**src/rtl/clk_div_prog_if.sv**
```systemverilog
// rtl/clk_div_prog_if.sv - control/status bundle for the programmable clock divider
interface clk_div_prog_if #(
   parameter int CNT_W = 16
);
   logic             en;
   logic [CNT_W-1:0] div_in;
   logic             div_load;
   logic             sync;
   logic             clk_out;
   logic             tick;
   logic             running;
   logic             busy;
   logic             div_err;
   logic [CNT_W-1:0] div_cur;

   modport master (
      output en, div_in, div_load, sync,
      input  clk_out, tick, running, busy, div_err, div_cur
   );

   modport slave (
      input  en, div_in, div_load, sync,
      output clk_out, tick, running, busy, div_err, div_cur
   );
endinterface

```
**src/rtl/clk_div_prog.sv**
```systemverilog
// rtl/clk_div_prog.sv - runtime-programmable integer clock divider
module clk_div_prog #(
   parameter int CNT_W       = 16,
   parameter int DEFAULT_DIV = 2
) (
   input  logic          clk_in,
   input  logic          reset,
   clk_div_prog_if.slave bus
);
   typedef enum logic [1:0] {IDLE, RUN, DRAIN} state_t;

   localparam logic [CNT_W-1:0] DEF_DIV = CNT_W'(DEFAULT_DIV);
   localparam logic [CNT_W-1:0] MIN_DIV = CNT_W'(2);

   state_t           state;
   logic [CNT_W-1:0] cnt;
   logic [CNT_W-1:0] pend;
   logic [CNT_W-1:0] div_cur;
   logic [CNT_W-1:0] high;
   logic [CNT_W-1:0] last;
   logic             clk_out;
   logic             tick;
   logic             busy;
   logic             div_err;
   logic             load_ok;
   logic             at_end;
   logic             boundary;

   always_comb begin
      high     = div_cur >> 1;
      last     = div_cur - CNT_W'(1);
      at_end   = (cnt == last);
      load_ok  = bus.div_load && (bus.div_in >= MIN_DIV);
      boundary = (state == IDLE) || bus.sync || at_end;
   end

   always_ff @(posedge clk_in or posedge reset) begin
      if (reset) begin
         state   <= IDLE;
         cnt     <= '0;
         clk_out <= 1'b0;
         tick    <= 1'b0;
         busy    <= 1'b0;
         div_err <= 1'b0;
         div_cur <= DEF_DIV;
         pend    <= DEF_DIV;
      end else begin
         div_err <= bus.div_load && (bus.div_in < MIN_DIV);

         if (state == IDLE) begin
            cnt     <= '0;
            clk_out <= 1'b0;
            tick    <= 1'b0;
            if (bus.en)
               state <= RUN;
         end else if (bus.sync || at_end) begin
            // End of a period (natural or forced): en decides whether another one starts
            cnt     <= '0;
            clk_out <= 1'b0;
            tick    <= 1'b0;
            state   <= bus.en ? RUN : IDLE;
         end else begin
            cnt     <= cnt + CNT_W'(1);
            clk_out <= (cnt < high);
            tick    <= (state == RUN) && (cnt == '0);
            state   <= bus.en ? RUN : DRAIN;
         end

         // A load in IDLE takes effect at once; otherwise it waits for the next boundary
         if ((state == IDLE) && load_ok) begin
            div_cur <= bus.div_in;
            busy    <= 1'b0;
         end else begin
            if (boundary && busy) begin
               div_cur <= pend;
               busy    <= 1'b0;
            end
            if (load_ok) begin
               pend <= bus.div_in;
               busy <= 1'b1;
            end
         end
      end
   end

   assign bus.clk_out = clk_out;
   assign bus.tick    = tick;
   assign bus.running = (state != IDLE);
   assign bus.busy    = busy;
   assign bus.div_err = div_err;
   assign bus.div_cur = div_cur;
endmodule

```
**src/flat_wrapper.sv**
```systemverilog
// flat-port wrapper written by rule: the top's interface ports become plain ports
module clk_div_prog_flat 
#(
   parameter int CNT_W       = 16,
   parameter int DEFAULT_DIV = 2
)
  (clk_in, reset, bus_en, bus_div_in, bus_div_load, bus_sync, bus_clk_out, bus_tick, bus_running, bus_busy, bus_div_err, bus_div_cur);
  clk_div_prog_if #(.CNT_W(CNT_W)) bus_i ();
  input  logic clk_in;
  input  logic reset;
  input wire logic [$bits(bus_i.en)-1:0] bus_en;
  input wire logic [$bits(bus_i.div_in)-1:0] bus_div_in;
  input wire logic [$bits(bus_i.div_load)-1:0] bus_div_load;
  input wire logic [$bits(bus_i.sync)-1:0] bus_sync;
  output wire logic [$bits(bus_i.clk_out)-1:0] bus_clk_out;
  output wire logic [$bits(bus_i.tick)-1:0] bus_tick;
  output wire logic [$bits(bus_i.running)-1:0] bus_running;
  output wire logic [$bits(bus_i.busy)-1:0] bus_busy;
  output wire logic [$bits(bus_i.div_err)-1:0] bus_div_err;
  output wire logic [$bits(bus_i.div_cur)-1:0] bus_div_cur;
  assign bus_i.en = bus_en;
  assign bus_i.div_in = bus_div_in;
  assign bus_i.div_load = bus_div_load;
  assign bus_i.sync = bus_sync;
  assign bus_clk_out = bus_i.clk_out;
  assign bus_tick = bus_i.tick;
  assign bus_running = bus_i.running;
  assign bus_busy = bus_i.busy;
  assign bus_div_err = bus_i.div_err;
  assign bus_div_cur = bus_i.div_cur;
  clk_div_prog #(.CNT_W(CNT_W), .DEFAULT_DIV(DEFAULT_DIV)) u_core (.clk_in(clk_in), .reset(reset), .bus(bus_i));
endmodule
```
**config.mk**
```make
export PLATFORM = ihp-sg13g2
export DESIGN_NAME = clk_div_prog_flat
export DESIGN_NICKNAME = d
export VERILOG_FILES = /design/src/rtl/clk_div_prog_if.sv /design/src/rtl/clk_div_prog.sv /design/src/flat_wrapper.sv
export SDC_FILE = /design/constraint.sdc
export NUM_CORES = 1
export LEC_CHECK = 0
export BUFFER_PORTS_ARGS = -buffer_cell sg13g2_buf_2
export CAP_MARGIN = 20
export CORE_MARGIN = 24
export CORE_UTILIZATION = 60
export DETAILED_ROUTE_END_ITERATION = 12
export HOLD_SLACK_MARGIN = 0.15
export PLACE_DENSITY = 0.88
export SLEW_MARGIN = 30
export SYNTH_ARGS = -nofsm -noshare
export SYNTH_HDL_FRONTEND = slang
export SYNTH_SLANG_ARGS = --single-unit
```
**constraint.sdc**
```tcl
create_clock -name clk_in -period 4.14 [get_ports clk_in]
set_input_delay 0.828 -clock clk_in [delete_from_list [all_inputs] [get_ports clk_in]]
set_output_delay 0.828 -clock clk_in [all_outputs]
set_load 0.01 [all_outputs]
```
== Word level (Yosys, flattened, before mapping) ==
Index checks and enable logic that the tools add are counted.
Widths: inputs -> output; s select.

* Word-level logic and storage cells: 47
* Output and inout bits: 21
* Register bits: 54
* Memories: 0
* Latch bits: 0
* Bits in writable memories: 0
* Memory bits (read-only): 0

* Mux-type cells: 16
* $lt $le $gt $ge: 3
* Bitwise operators: 1
* Multipliers: 0
* $add $sub $neg: 2
* Eq/ne operators: 3
* Reduce and logical (&&, ||, !) cells: 14
* Divide/modulo/power cells: 0
* Shift-type cells: 0

{| class="wikitable"
|+ Operator list
! kind !! count
|-
| $mux 16 || 4
|-
| $add 16x1->16 const B || 1
|-
| $eq 16x16->1 || 1
|-
| $ge 16x2->1 const B || 1
|-
| $logic_not 16->1 || 1
|-
| $lt 16x15->1 || 1
|-
| $lt 16x2->1 const B || 1
|-
| $sub 16x1->16 const B || 1
|-
| $mux 1 || 8
|-
| $mux 2 || 4
|-
| $logic_and 1x1->1 || 5
|-
| $reduce_bool 2->1 || 2
|-
| $logic_or 1x1->1 || 3
|-
| $reduce_bool 3->1 || 1
|-
| $eq 2x1->1 const B || 1
|-
| $logic_not 2->1 || 1
|-
| $ne 2x2->1 const B || 1
|-
| $reduce_and 2->1 || 1
|-
| $not 1->1 || 1
|}

== Logic depth before layout (Yosys ltp) ==
Gate-level depths: netlist of the first run.

* Depth after elaboration: 7
* Mapped depth: 11
* Gate-level depth less buffers: 7

== Worst setup path before layout of the first run ==
No wires, ideal clock.

* Kind: input to register
* Start: input port bus_div_in[7]
* End: register u_core.div_cur[0] (netlist: u_core.bus.div_cur[0])
* Arrival: 1832 ps
* Required time: 4018 ps
* Stages on the path: 9
* Buffers on the path: 2
* Slack: 2186 ps
* Cells stage by stage: nor4_1 > nand4_1 > nand3_1 > buf_1 > buf_1 > nand3_1 > o21ai_1 > nand4_1 > nand4_1

* Cells in the longest elaborated chain, start to end: 4
* Elaborated cells on any way between the ends: 5

{| class="wikitable"
|+ Ends and longest elaborated chain
! what !! line !! source
|-
| from (decl) || flat_wrapper.sv:12 || <nowiki>input wire logic [$bits(bus_i.div_in)-1:0] bus_div_in;</nowiki>
|-
| $ge 16x2->1 * || clk_div_prog.sv:33 || <nowiki>load_ok = bus.div_load && (bus.div_in >= MIN_DIV);</nowiki>
|-
| $logic_and 1x1->1 * || clk_div_prog.sv:33 ||
|-
| $logic_and 1x1->1 * || clk_div_prog.sv:70 || <nowiki>if ((state == IDLE) && load_ok) begin</nowiki>
|-
| $mux 16 / $reduce_bool 2->1 (equally long branches) || n/a ||
|-
| to (signal assigned) || clk_div_prog.sv:71 || <nowiki>div_cur <= bus.div_in;</nowiki>
|-
| to (signal assigned) || clk_div_prog.sv:75 || <nowiki>div_cur <= pend;</nowiki>
|-
| to (decl) || clk_div_prog.sv:18 || <nowiki>logic [CNT_W-1:0] div_cur;</nowiki>
|}

Every way passes the cells marked *; elsewhere a longest branch is shown, timed or not.
A chain may end at the register's enable or synchronous reset.

== Worst setup path in the final report of the first run ==
* Start: input port bus_div_in[3]
* End: register u_core.div_cur[15] (netlist: u_core.bus.div_cur[15])

Same word-level chain as after synthesis.

==> results of run 1 <==
==> power groups by stage <==
stage | clock [mW] | combinational, mW | sequential (mW)
final | 0.195 | 0.397 | 0.871
after global routing | 0.217 | 0.441 | 0.880
after CTS | 0.200 | 0.397 | 0.871
after detailed placement | 0 | 0.393 | 0.881
after global placement | 0 | 0.375 | 0.878
after floorplan | 0 | 0.299 | 0.854
==> final timing paths <==
path,from,to,slack (ns),cells after the start
setup / recovery,bus_div_in[3],u_core.bus.div_cur[15],1.93,10
hold / removal,u_core.pend[14],u_core.pend[14],0.29,2
setup reg to reg,u_core.bus.div_cur[7],u_core.bus.div_cur[14],2.11,8
hold reg to reg,u_core.pend[14],u_core.pend[14],0.29,2
max in group asynchronous,reset,u_core.bus.div_cur[4],2.53,5
min in group asynchronous,reset,u_core.state[1],0.86,2
==> synthesized netlist by cell type (11+ instances only) <==
master / number
nand3_1: 25
a22oi_1: 18
nor2_1: 34
nand2_1: 27
xnor2_1: 26
inv_1: 45
a21oi_1: 11
o21ai_1: 73
nor3_1: 27
buf_1: 41
nor4_1: 13
dfrbpq_1: 54
nand4_1: 33
==> cells by family (layout without fill, tap and decap cells) <==
| family | count (synthesis) | count (layout) | synth area share |
|---|---|---|---|
| DFF | 54 | 54 | 0.384 |
| muxes | 7 | 7 | 0.0185 |
| and+or+nand+nor | 200 | 200 | 0.273 |
| buffers and inverters | 99 | 140 | 0.104 |
| AOI/OAI and AO/OA | 110 | 110 | 0.155 |
| xor gates and xnor gates | 31 | 31 | 0.0654 |
==> metal layers <==
layer | routed length, µm | up-vias
Metal5 | 35 | -
Metal4 | 771 | 8
Metal3 | 6170 | 170
Metal2 | 6910 | 1705
Metal1 | - | 1863
==> worst max-delay path, cell delays in order <==
cell and delay (ns):
buf_2 0.06, nor4_1 0.19, nand4_1 0.24, nand3_1 0.22, buf_1 0.18, buf_1 0.18, nand3_1 0.11, o21ai_1 0.08
nand4_1 0.15, nand4_1 0.06
==> through the flow <==
stage          cell area [µm²]  instances  total power, mW
2_1_floorplan             6880        501             1.15
3_3_place_gp              7100        531             1.25
3_5_place_dp              7100        531             1.27
4_1_cts                   7240        542             1.47
5_1_grt                   7240        542             1.54
6_report                  7240        542             1.46
==> area by class of cell <==
type / count / area share
Multi-Input combinational cell: 348 / 0.487
Clock buffer: 9 / 0.0180
Inverter: 45 / 0.0338
Sequential cell: 54 / 0.366
Clock inverter: 2 / 0.00150
Timing Repair Buffer: 84 / 0.0945
==> registers in the layout (all words and copies together) (netlist names) <==
name	cells
u_core.bus.div_cur	16
u_core.cnt	16
u_core.pend	16
u_core.state	2
u_core.bus.busy	1
u_core.bus.clk_out	1
u_core.bus.div_err	1
u_core.bus.tick	1
==> flow_metrics.py, run 1 <==
metrics = {
    "clocking": {
        "clk_pin_slew_ns": 0.05,
        "cts_htree_levels": 3,
        "cts-buffers-inserted": 9,
        "ctsRootBufferMaster": "buf_4",
        "clock_net_sink_count": 54,
        "post_cts_resize_count": 0,
        "cts.path.max_buffers": 2,
        "insertion_delay_ns": 0.24,
        "cts_post_setup_buffers_inserted": 0,
        "cts_hold_repair.buffers": 0,
        "tritoncts": "done",
    },
    "worst_hold_path": {
        "hold_path.class": "flop to flop",
    },
    "timing": {
        "hold_violations": 0,
        "final_critical_path_setup_slack_ns": 1.93,
        "worst_slew_pin_slew_ns": 0.359,
        "timing.fmax_mhz": 453,
        "finalMaxSlewViolations": 0,
        "clock_period_minus_worst_slack_ns": 2.21,
        "drv_fanout": 0,
        "timing.hold.ws_ns": 0.292,
        "totalNegativeSetupSlack_ns": 0,
        "fin_worst_skew_ns": 0.0106,
        "count_of_endpoints_failing_setup_in_the_final_report": 0,
        "grt_setup_unrepaired": "false",
        "layout_worst_path_cycle_share": 0.533,
        "timing.max_slew.rel_slack": 0.857,
    },
    "yosys": {
        "syn-cell-area_mm2": 0.00688,
        "syn_avg_cell_area_um2": 13.7,
        "yosys_most_used_dff": "dfrbpq_1",
        "syn-num-nets": 522,
        "synth_top_area_cell": "dfrbpq_1",
        "netlist_top_cells_area": "dfrbpq_1 (38%), o21ai_1 (9.6%), xnor2_1 (5.5%)",
        "sequential_share_of_the_synthesized_area": 0.384,
        "flop_and_latch_count_out_of_synthesis": 54,
        "yosysUniqueCellTypes": 31,
        "yosysWarnings": 1,
        "syn-instance-count": 501,
        "synth_top_cell_area_share": 0.384,
    },
    "layout": {
        "most-common-layout-cells": "o21ai_1 (73), dfrbpq_1 (54), inv_1 (47)",
        "multi_input_comb_area_mm2": 0.00352,
        "syn2layout_area_growth_pct": 5.14,
        "seq_area_mm2": 0.00265,
        "nFillCells": 557,
        "num_antenna_cells": 0,
        "layout-drive-gt1-share": 0.0978,
        "postLayoutCoreUtil": 0.663,
        "final_common_cell": "o21ai_1",
        "nets": 563,
    },
    "power": {
        "vdd_ir_drop_max_uv": 2530,
        "power.combinational.fraction": 0.271,
        "swShare": 0.284,
        "power_frac_clock": 0.133,
        "cellPowerDensity_mw_per_mm2": 202,
        "power_leakage_nw": 265,
        "power.switching_mw": 0.416,
        "cell_internal_pwr_mw": 1.05,
        "power.share.sequential": 0.595,
    },
    "placement": {
        "detailedPlace.worstSlack_ns": 1.73,
        "port_buffers": 41,
        "detailedPlacementHpwl_um": 10900,
        "globalplace.congestion": 0.509,
    },
    "die": {
        "pin_count": 42,
        "core-area_mm2": 0.0109,
        "die-height_um": 155,
        "floorplan.rows": 27,
        "die_width_um": 155,
        "initial_core_util": 0.630,
        "count_of_inserted_tapcells": 0,
        "dieArea_mm2": 0.0241,
    },
    "global_route": {
        "metal3_usage": 0.125,
        "grt_usage": 0.0801,
        "via_count_of_the_first_global_routing_pass": 3665,
        "grt_use_metal2": 0.205,
        "antenna_found_initial": 0,
        "grt_pass1_wl_um": 22800,
        "grt.busiest_layer": "Metal2",
        "pin_count_of_the_biggest_net_entering_global_routing": 9,
        "gr-usage-metal4": 0,
        "overall_overflow_remaining_after_global_route": 0,
    },
    "routing": {
        "drc": 0,
        "detail-route-antenna-nets": 0,
        "via_count_of_the_routed_design": 3746,
        "drt-initial-drc-count": 263,
        "drt-wirelength-per-cell_um": 25.6,
        "detail_route.first_pass.iterations": 5,
        "totalWireLength_um": 13900,
        "number_of_vias_per_cell_after_detailed_routing": 6.91,
    },
    "worst_setup_path": {
        "worstSetupPathType": "primary input to flop",
        "cp_data_arrival_time_ns": 2.32,
        "critical_path.max_fanout": 8,
        "crit_required_ns": 4.25,
        "timing.critical_path.to_type": "flop",
        "crit_path_start_kind": "primary input",
    },
    "flow_run": {
        "maxCapViolations": 0,
    },
    "status": {
        "run_status": "finished clean",
    },
}
No activity file was read; power rests on OpenSTA's default activity.
==> run 2: changes to the inputs <==
ABC_AREA = 1   (was unset)
CORE_UTILIZATION = 58   (was 60)
PLACE_DENSITY = 0.87   (was 0.88)
clock period = 2.3 ns   (was 4.14 ns; I/O delays follow)
==> run 2 against run 1 <==
Clock skew decreased by 0.0047 ns. Largest cell class unchanged. Clock power increased by 72%. Design area decreased by 10%.
==> flow_metrics.py, run 2 <==
metrics = {
    "routing": {
        "drt-initial-drc-count": 198,
        "drt-wirelength-per-cell_um": 20.8,
        "detailroute.wirelength.metal4_um": 418,
        "detail_route.first_pass.iterations": 4,
        "via_count_of_the_routed_design": 2930,
        "metal2_length_um": 5770,
        "detail-route-antenna-nets": 0,
        "drc": 0,
        "metal3_wire_length_um": 4320,
        "totalWireLength_um": 10500,
        "number_of_vias_per_cell_after_detailed_routing": 5.79,
    },
    "timing": {
        "finalMaxSlewViolations": 0,
        "hold_violations": 0,
        "clock_period_minus_worst_slack_ns": 2.21,
        "timing.fmax_mhz": 452,
        "totalNegativeSetupSlack_ns": 0,
        "timing.max_slew.rel_slack": 0.896,
        "fin_worst_skew_ns": 0.00585,
        "drv_fanout": 0,
        "grt_setup_unrepaired": "true",
        "count_of_endpoints_failing_setup_in_the_final_report": 0,
        "worst_slew_pin_slew_ns": 0.261,
        "layout_worst_path_cycle_share": 0.963,
    },
    "power": {
        "swShare": 0.230,
        "power.combinational.fraction": 0.198,
        "power_leakage_nw": 214,
        "power_frac_clock": 0.148,
        "power.share.sequential": 0.654,
        "post-layout-total-power_mw": 2.26,
        "power.switching_mw": 0.518,
        "vdd_ir_drop_max_uv": 3160,
        "cellPowerDensity_mw_per_mm2": 347,
        "cell_internal_pwr_mw": 1.74,
    },
    "layout": {
        "num_antenna_cells": 0,
        "finish.instance_area_mm2": 0.00650,
        "layout.cells.non_filler": 506,
        "most-common-layout-cells": "nand2_1 (114), inv_1 (58), dfrbpq_1 (51)",
        "final_common_cell": "nand2_1",
        "layout-drive-gt1-share": 0.180,
        "regs_by_ff_count": "u_core.bus.div_cur: 16 flops, u_core.cnt: 16 flops, u_core.pend: 16 flops",
        "syn2layout_area_growth_pct": 13.2,
        "nets": 527,
        "postLayoutCoreUtil": 0.693,
    },
    "die": {
        "pin_count": 42,
        "floorplan.rows": 25,
        "die_width_um": 148,
        "core-area_mm2": 0.00939,
        "count_of_inserted_tapcells": 0,
        "dieArea_mm2": 0.0218,
        "die-height_um": 148,
        "initial_core_util": 0.612,
    },
    "worst_hold_path": {
        "hp-start": "u_core.pend[8]",
        "hold_path.class": "flop to flop",
        "timing.hold.worst_path_depth": 2,
        "worst_hold_path.endpoint": "u_core.pend[8]",
    },
    "yosys": {
        "synth_top_cell_area_share": 0.461,
        "synth_commonest_cells": "nand2_1 (115), inv_1 (56), dfrbpq_1 (54)",
        "netlist_top_cells_area": "dfrbpq_1 (46%), nand2_1 (15%), o21ai_1 (5.7%)",
        "synth_compound_area_frac": 0.0783,
        "largest_family_of_logic_cells_by_synthesized_area": "simple AND/OR/NAND/NOR gates",
        "synth_xor_xnor_area_share": 0.0278,
        "syn-num-nets": 450,
        "synth_mux_area_frac": 0,
        "flop_and_latch_count_out_of_synthesis": 54,
        "syn-instance-count": 429,
        "yosysUniqueCellTypes": 23,
        "synth_simple_gate_area_frac": 0.356,
        "sequential_share_of_the_synthesized_area": 0.461,
        "dominant_cell_by_count_in_the_synthesized_netlist": "nand2_1",
        "syn_avg_cell_area_um2": 13.4,
        "yosys_most_used_dff": "dfrbpq_1",
        "syn-cell-area_mm2": 0.00574,
        "synth_top_area_cell": "dfrbpq_1",
        "yosysWarnings": 1,
    },
    "worst_setup_path": {
        "rr_endpoint": "u_core.bus.div_cur[15]",
        "worstSetupPathType": "flop to flop",
        "cp_data_arrival_time_ns": 2.33,
        "timing.critical_path.to_type": "flop",
        "reg2reg_setup_slack_ns": 0.09,
        "crit_required_ns": 2.42,
        "worst_setup_path_start": "u_core.bus.div_cur[1]",
        "rr_worst_depth": 17,
        "crit_path_start_kind": "flop",
        "critical_path.reg2reg.startpoint": "u_core.bus.div_cur[1]",
        "critical_path.max_fanout": 7,
    },
    "global_route": {
        "metal3_usage": 0.100,
        "grt.busiest_layer": "Metal2",
        "pin_count_of_the_biggest_net_entering_global_routing": 9,
        "grt_pass1_wl_um": 16800,
        "antenna_found_initial": 0,
        "gr-usage-metal4": 0.00274,
        "overall_overflow_remaining_after_global_route": 0,
        "grt_usage": 0.0663,
        "grt_use_metal2": 0.171,
        "via_count_of_the_first_global_routing_pass": 2923,
    },
    "flow_run": {
        "maxCapViolations": 0,
    },
    "placement": {
        "place.detailed.instances": 484,
        "globalplace.congestion": 0.500,
        "placement.cell_area_mm2": 0.00620,
        "detailedPlacementHpwl_um": 8350,
        "port_buffers": 41,
    },
    "clocking": {
        "insertion_delay_ns": 0.23,
        "clock_net_sink_count": 54,
        "cts_htree_levels": 3,
        "cts.path.max_buffers": 2,
        "ctsRootBufferMaster": "buf_4",
        "cts-buffers-inserted": 9,
        "tritoncts": "done",
        "clk_pin_slew_ns": 0.05,
    },
    "status": {
        "run_status": "finished clean",
    },
}
-- run 2: changes by cell type after synthesis, moves of 6 or more --
cell and change:
nand4_1 -28, inv_1 +11, nor3_1 -10, nand2_2 +21
a21oi_1 -7, nand2_1 +88, buf_1 -32, nor2_1 +6
xnor2_1 -15, a22oi_1 -10, mux2_1 -7, o21ai_1 -37
nor2b_1 -6
-- run 2: cells by family after synthesis --
logic type	count (synthesis)
AO/OA/AOI/OAI	48
XOR/XNOR	11
buffers and inverters	70
flip-flops	54
AND/OR/NAND/NOR	246
-- run 2: timing repair --
item                                    4_1_cts  5_1_grt
hold buffers                                  0        0
setup buffers                                 0       11
gates resized for setup                       0       18
endpoints found under the hold margin         0        0
endpoints found under the setup margin        0       33
-- run 2: worst max-delay path by stage --
| stage | endpoint |
|---|---|
| 2_1_floorplan | u_core.bus.div_cur[0] |
| 3_3_place_gp | u_core.bus.div_cur[15] |
| 3_5_place_dp | u_core.bus.div_cur[15] |
| 4_1_cts | u_core.bus.div_cur[15] |
| 5_1_grt | u_core.bus.div_cur[4] |
| 6_report | u_core.bus.div_cur[15] |
-- run 2: power by group through the flow --
stage | Clock [mW] | Sequential (mW) | Combinational (mW)
2_1_floorplan | 0 | 1.49 | 0.277
3_3_place_gp | 0 | 1.49 | 0.402
3_5_place_dp | 0 | 1.49 | 0.419
4_1_cts | 0.342 | 1.48 | 0.422
5_1_grt | 0.376 | 1.49 | 0.502
6_report | 0.335 | 1.48 | 0.446
-- run 2: per-stage QoR --
| step | hold slack [ns] | worst slack [ns] |
|---|---|---|
| after detailed placement | 0.281 | 0.107 |
| after global placement | 0.278 | 0.240 |
| after CTS | 0.296 | 0.0692 |
| final | 0.297 | 0.0862 |
| after global routing | 0.297 | -0.0433 |
| after floorplan | 0.268 | 0.432 |
-- run 2: area by class of cell --
type	count	area, µm²
Fill cell	468	2890
Multi-Input combinational cell	305	2690
Sequential cell	54	2650
Timing Repair Buffer	79	706
Inverter	57	316
Clock buffer	9	131
Clock inverter	2	10.9
-- run 2: layer usage --
metal	share of wire	vias up
Metal5	0	-
Metal4	0.040	0
Metal3	0.41	69
Metal2	0.55	1293
Metal1	-	1568
-- run 2: critical path: stages, from the launching register on --
cell and delay, ns:
dfrbpq_2 0.21, inv_4 0.04, nor3_2 0.10, nand4_1 0.21, nor3_2 0.16, nand4_1 0.22
nor3_2 0.21, buf_1 0.11, nand3_1 0.07, nand2_1 0.04, nand2_1 0.05, nand2_1 0.04
nand3_1 0.13, nand3_1 0.17, buf_8 0.12, buf_8 0.08, nand3_1 0.11, nand2_2 0.04
==> run 3: changes to the inputs <==
CORE_ASPECT_RATIO = 1.2   (was unset)
==> run 3 against run 2 <==
Sequential cell count is the same. Utilization shrank 1.8 points. Fmax grew 1.7%. Critical path depth shrank 2. Combinational power shrank 1%. Count of clock-buffer cells in the layout is the same. Cell count grew 0.99%. Clock power grew 1%. Largest cell class unchanged.
==> flow_metrics.py, run 3 (synthesized netlist as in run 2, its figures left out) <==
metrics = {
    "timing": {
        "count_of_endpoints_failing_setup_in_the_final_report": 0,
        "fin_worst_skew_ns": 0.00670,
        "worst_slew_pin_slew_ns": 0.305,
        "timing.max_slew.rel_slack": 0.879,
        "final_critical_path_setup_slack_ns": 0.122,
        "hold_violations": 0,
        "timing.fmax_mhz": 459,
        "clock_period_minus_worst_slack_ns": 2.18,
        "timing.hold.ws_ns": 0.292,
        "drv_fanout": 0,
        "grt_setup_unrepaired": "true",
        "layout_worst_path_cycle_share": 0.947,
        "finalMaxSlewViolations": 0,
    },
    "layout": {
        "most-common-layout-cells": "nand2_1 (115), inv_1 (57), dfrbpq_1 (51)",
        "layout.cells.non_filler": 511,
        "num_antenna_cells": 0,
        "regs_by_ff_count": "u_core.bus.div_cur: 16 flops, u_core.cnt: 16 flops, u_core.pend: 16 flops",
        "layout-drive-gt1-share": 0.168,
        "final_common_cell": "nand2_1",
        "nets": 532,
        "syn2layout_area_growth_pct": 12.7,
    },
    "clocking": {
        "tritoncts": "done",
        "insertion_delay_ns": 0.23,
        "cts_hold_repair.buffers": 0,
        "cts-buffers-inserted": 9,
        "cts.path.max_buffers": 2,
        "cts_htree_levels": 3,
        "ctsRootBufferMaster": "buf_4",
        "clock_net_sink_count": 54,
        "clk_pin_slew_ns": 0.05,
    },
    "power": {
        "cell_internal_pwr_mw": 1.74,
        "power_frac_clock": 0.151,
        "swShare": 0.230,
        "power.combinational.fraction": 0.195,
        "post-layout-total-power_mw": 2.26,
        "power_leakage_nw": 224,
        "vdd_ir_drop_max_uv": 6060,
        "power.switching_mw": 0.520,
        "cellPowerDensity_mw_per_mm2": 349,
        "power.share.sequential": 0.654,
    },
    "placement": {
        "detailedPlace.worstSlack_ns": 0.0630,
        "globalplace.congestion": 0.483,
        "place.detailed.instances": 486,
        "detailedPlacementHpwl_um": 8220,
        "port_buffers": 41,
    },
    "routing": {
        "detail-route-antenna-nets": 0,
        "totalWireLength_um": 10300,
        "via_count_of_the_routed_design": 2973,
        "detail_route.first_pass.iterations": 4,
        "drc": 0,
        "drt-wirelength-per-cell_um": 20.1,
        "drt-initial-drc-count": 217,
        "number_of_vias_per_cell_after_detailed_routing": 5.82,
    },
    "die": {
        "count_of_inserted_tapcells": 0,
        "floorplan.rows": 28,
        "pin_count": 42,
        "dieArea_mm2": 0.0218,
        "die-height_um": 157,
        "initial_core_util": 0.598,
        "core-area_mm2": 0.00960,
        "die_width_um": 139,
    },
    "worst_setup_path": {
        "crit_required_ns": 2.41,
        "critical_path.max_fanout": 8,
        "rr_endpoint": "u_core.bus.div_cur[2]",
        "worstSetupPathType": "flop to flop",
        "critical_path.top_delay_family": "simple AND/OR/NAND/NOR gates",
        "worst_path_max_delay_cell": "nand4_1",
        "worst-path-buf-inv": 2,
        "cp_cell_instances": "inv_4, nor3_2, nand4_1, nor3_2, nand4_1, nor3_2, nand2_1, a21oi_1, nand2_1, nand2_1, nand3_1, nand3_1, buf_2, nand3_1, nand2_2",
        "critical_path.reg2reg.startpoint": "u_core.bus.div_cur[1]",
        "cp_data_arrival_time_ns": 2.29,
        "critical-path-max-stage-delay_ns": 0.23,
        "timing.critical_path.to_type": "flop",
        "crit_path_start_kind": "flop",
        "rr_worst_depth": 15,
        "reg2reg_setup_slack_ns": 0.12,
    },
    "global_route": {
        "antenna_found_initial": 0,
        "grt_usage": 0.0666,
        "overall_overflow_remaining_after_global_route": 0,
        "grt_use_metal2": 0.191,
        "pin_count_of_the_biggest_net_entering_global_routing": 9,
        "grt_pass1_wl_um": 16600,
        "via_count_of_the_first_global_routing_pass": 2753,
        "gr-usage-metal4": 0.00238,
        "grt.busiest_layer": "Metal2",
        "metal3_usage": 0.0870,
    },
    "flow_run": {
        "maxCapViolations": 0,
    },
    "worst_hold_path": {
        "timing.hold.worst_path_depth": 2,
        "hp-start": "u_core.pend[8]",
        "hold_path.class": "flop to flop",
        "worst_hold_path.endpoint": "u_core.pend[8]",
    },
    "status": {
        "run_status": "finished clean",
    },
}
## run 3: layer usage
layer   share of wire  routed length, µm  up-vias
Metal1              -                  -     1582
Metal2           0.56               5720     1276
Metal3           0.38               3870      112
Metal4          0.063                650        3
Metal5         0.0038                 39        -
## run 3: cell type report
class | count | area, µm²
fill | 494 | 3130
multi-input combinational | 305 | 2650
sequential | 54 | 2650
timing repair buffer | 84 | 713
inverter | 57 | 318
clock buffer | 9 | 131
clock inverter | 2 | 10.9
## run 3: worst max path at each step
stage	start	to	depth (start not counted)
after global placement	u_core.bus.div_cur[1]	u_core.bus.div_cur[2]	16
after detailed placement	u_core.bus.div_cur[1]	u_core.bus.div_cur[2]	16
final	u_core.bus.div_cur[1]	u_core.bus.div_cur[2]	15
after global routing	u_core.bus.div_cur[1]	u_core.cnt[5]	15
after floorplan	u_core.bus.div_cur[1]	u_core.bus.div_cur[0]	18
after CTS	u_core.bus.div_cur[1]	u_core.bus.div_cur[2]	16
## run 3: worst min-delay path, stage by stage, from the launching register on
cell and delay (ns):
dfrbpq_1 0.19, nand2_1 0.04, o21ai_1 0.04
## run 3: stage by stage
step                 util  TNS [ns]  cell area (µm²)
floorplan               -         0             5740
global placement    0.646         0             6200
detailed placement  0.646         0             6200
CTS                 0.660         0             6340
global route        0.674     -1.27             6480
finish              0.674         0             6480
## run 3: power by group through the flow
stage          combinational [mW]  clock, mW  sequential, mW
6_report                    0.441      0.340            1.48
4_1_cts                     0.417      0.353            1.48
5_1_grt                     0.497      0.387            1.49
3_5_place_dp                0.416          0            1.49
3_3_place_gp                0.398          0            1.49
2_1_floorplan               0.277          0            1.49
## run 3: timing repair
action	CTS	global route
resized for setup	0	10
setup buffers	0	14
setup endpoints to repair	0	34
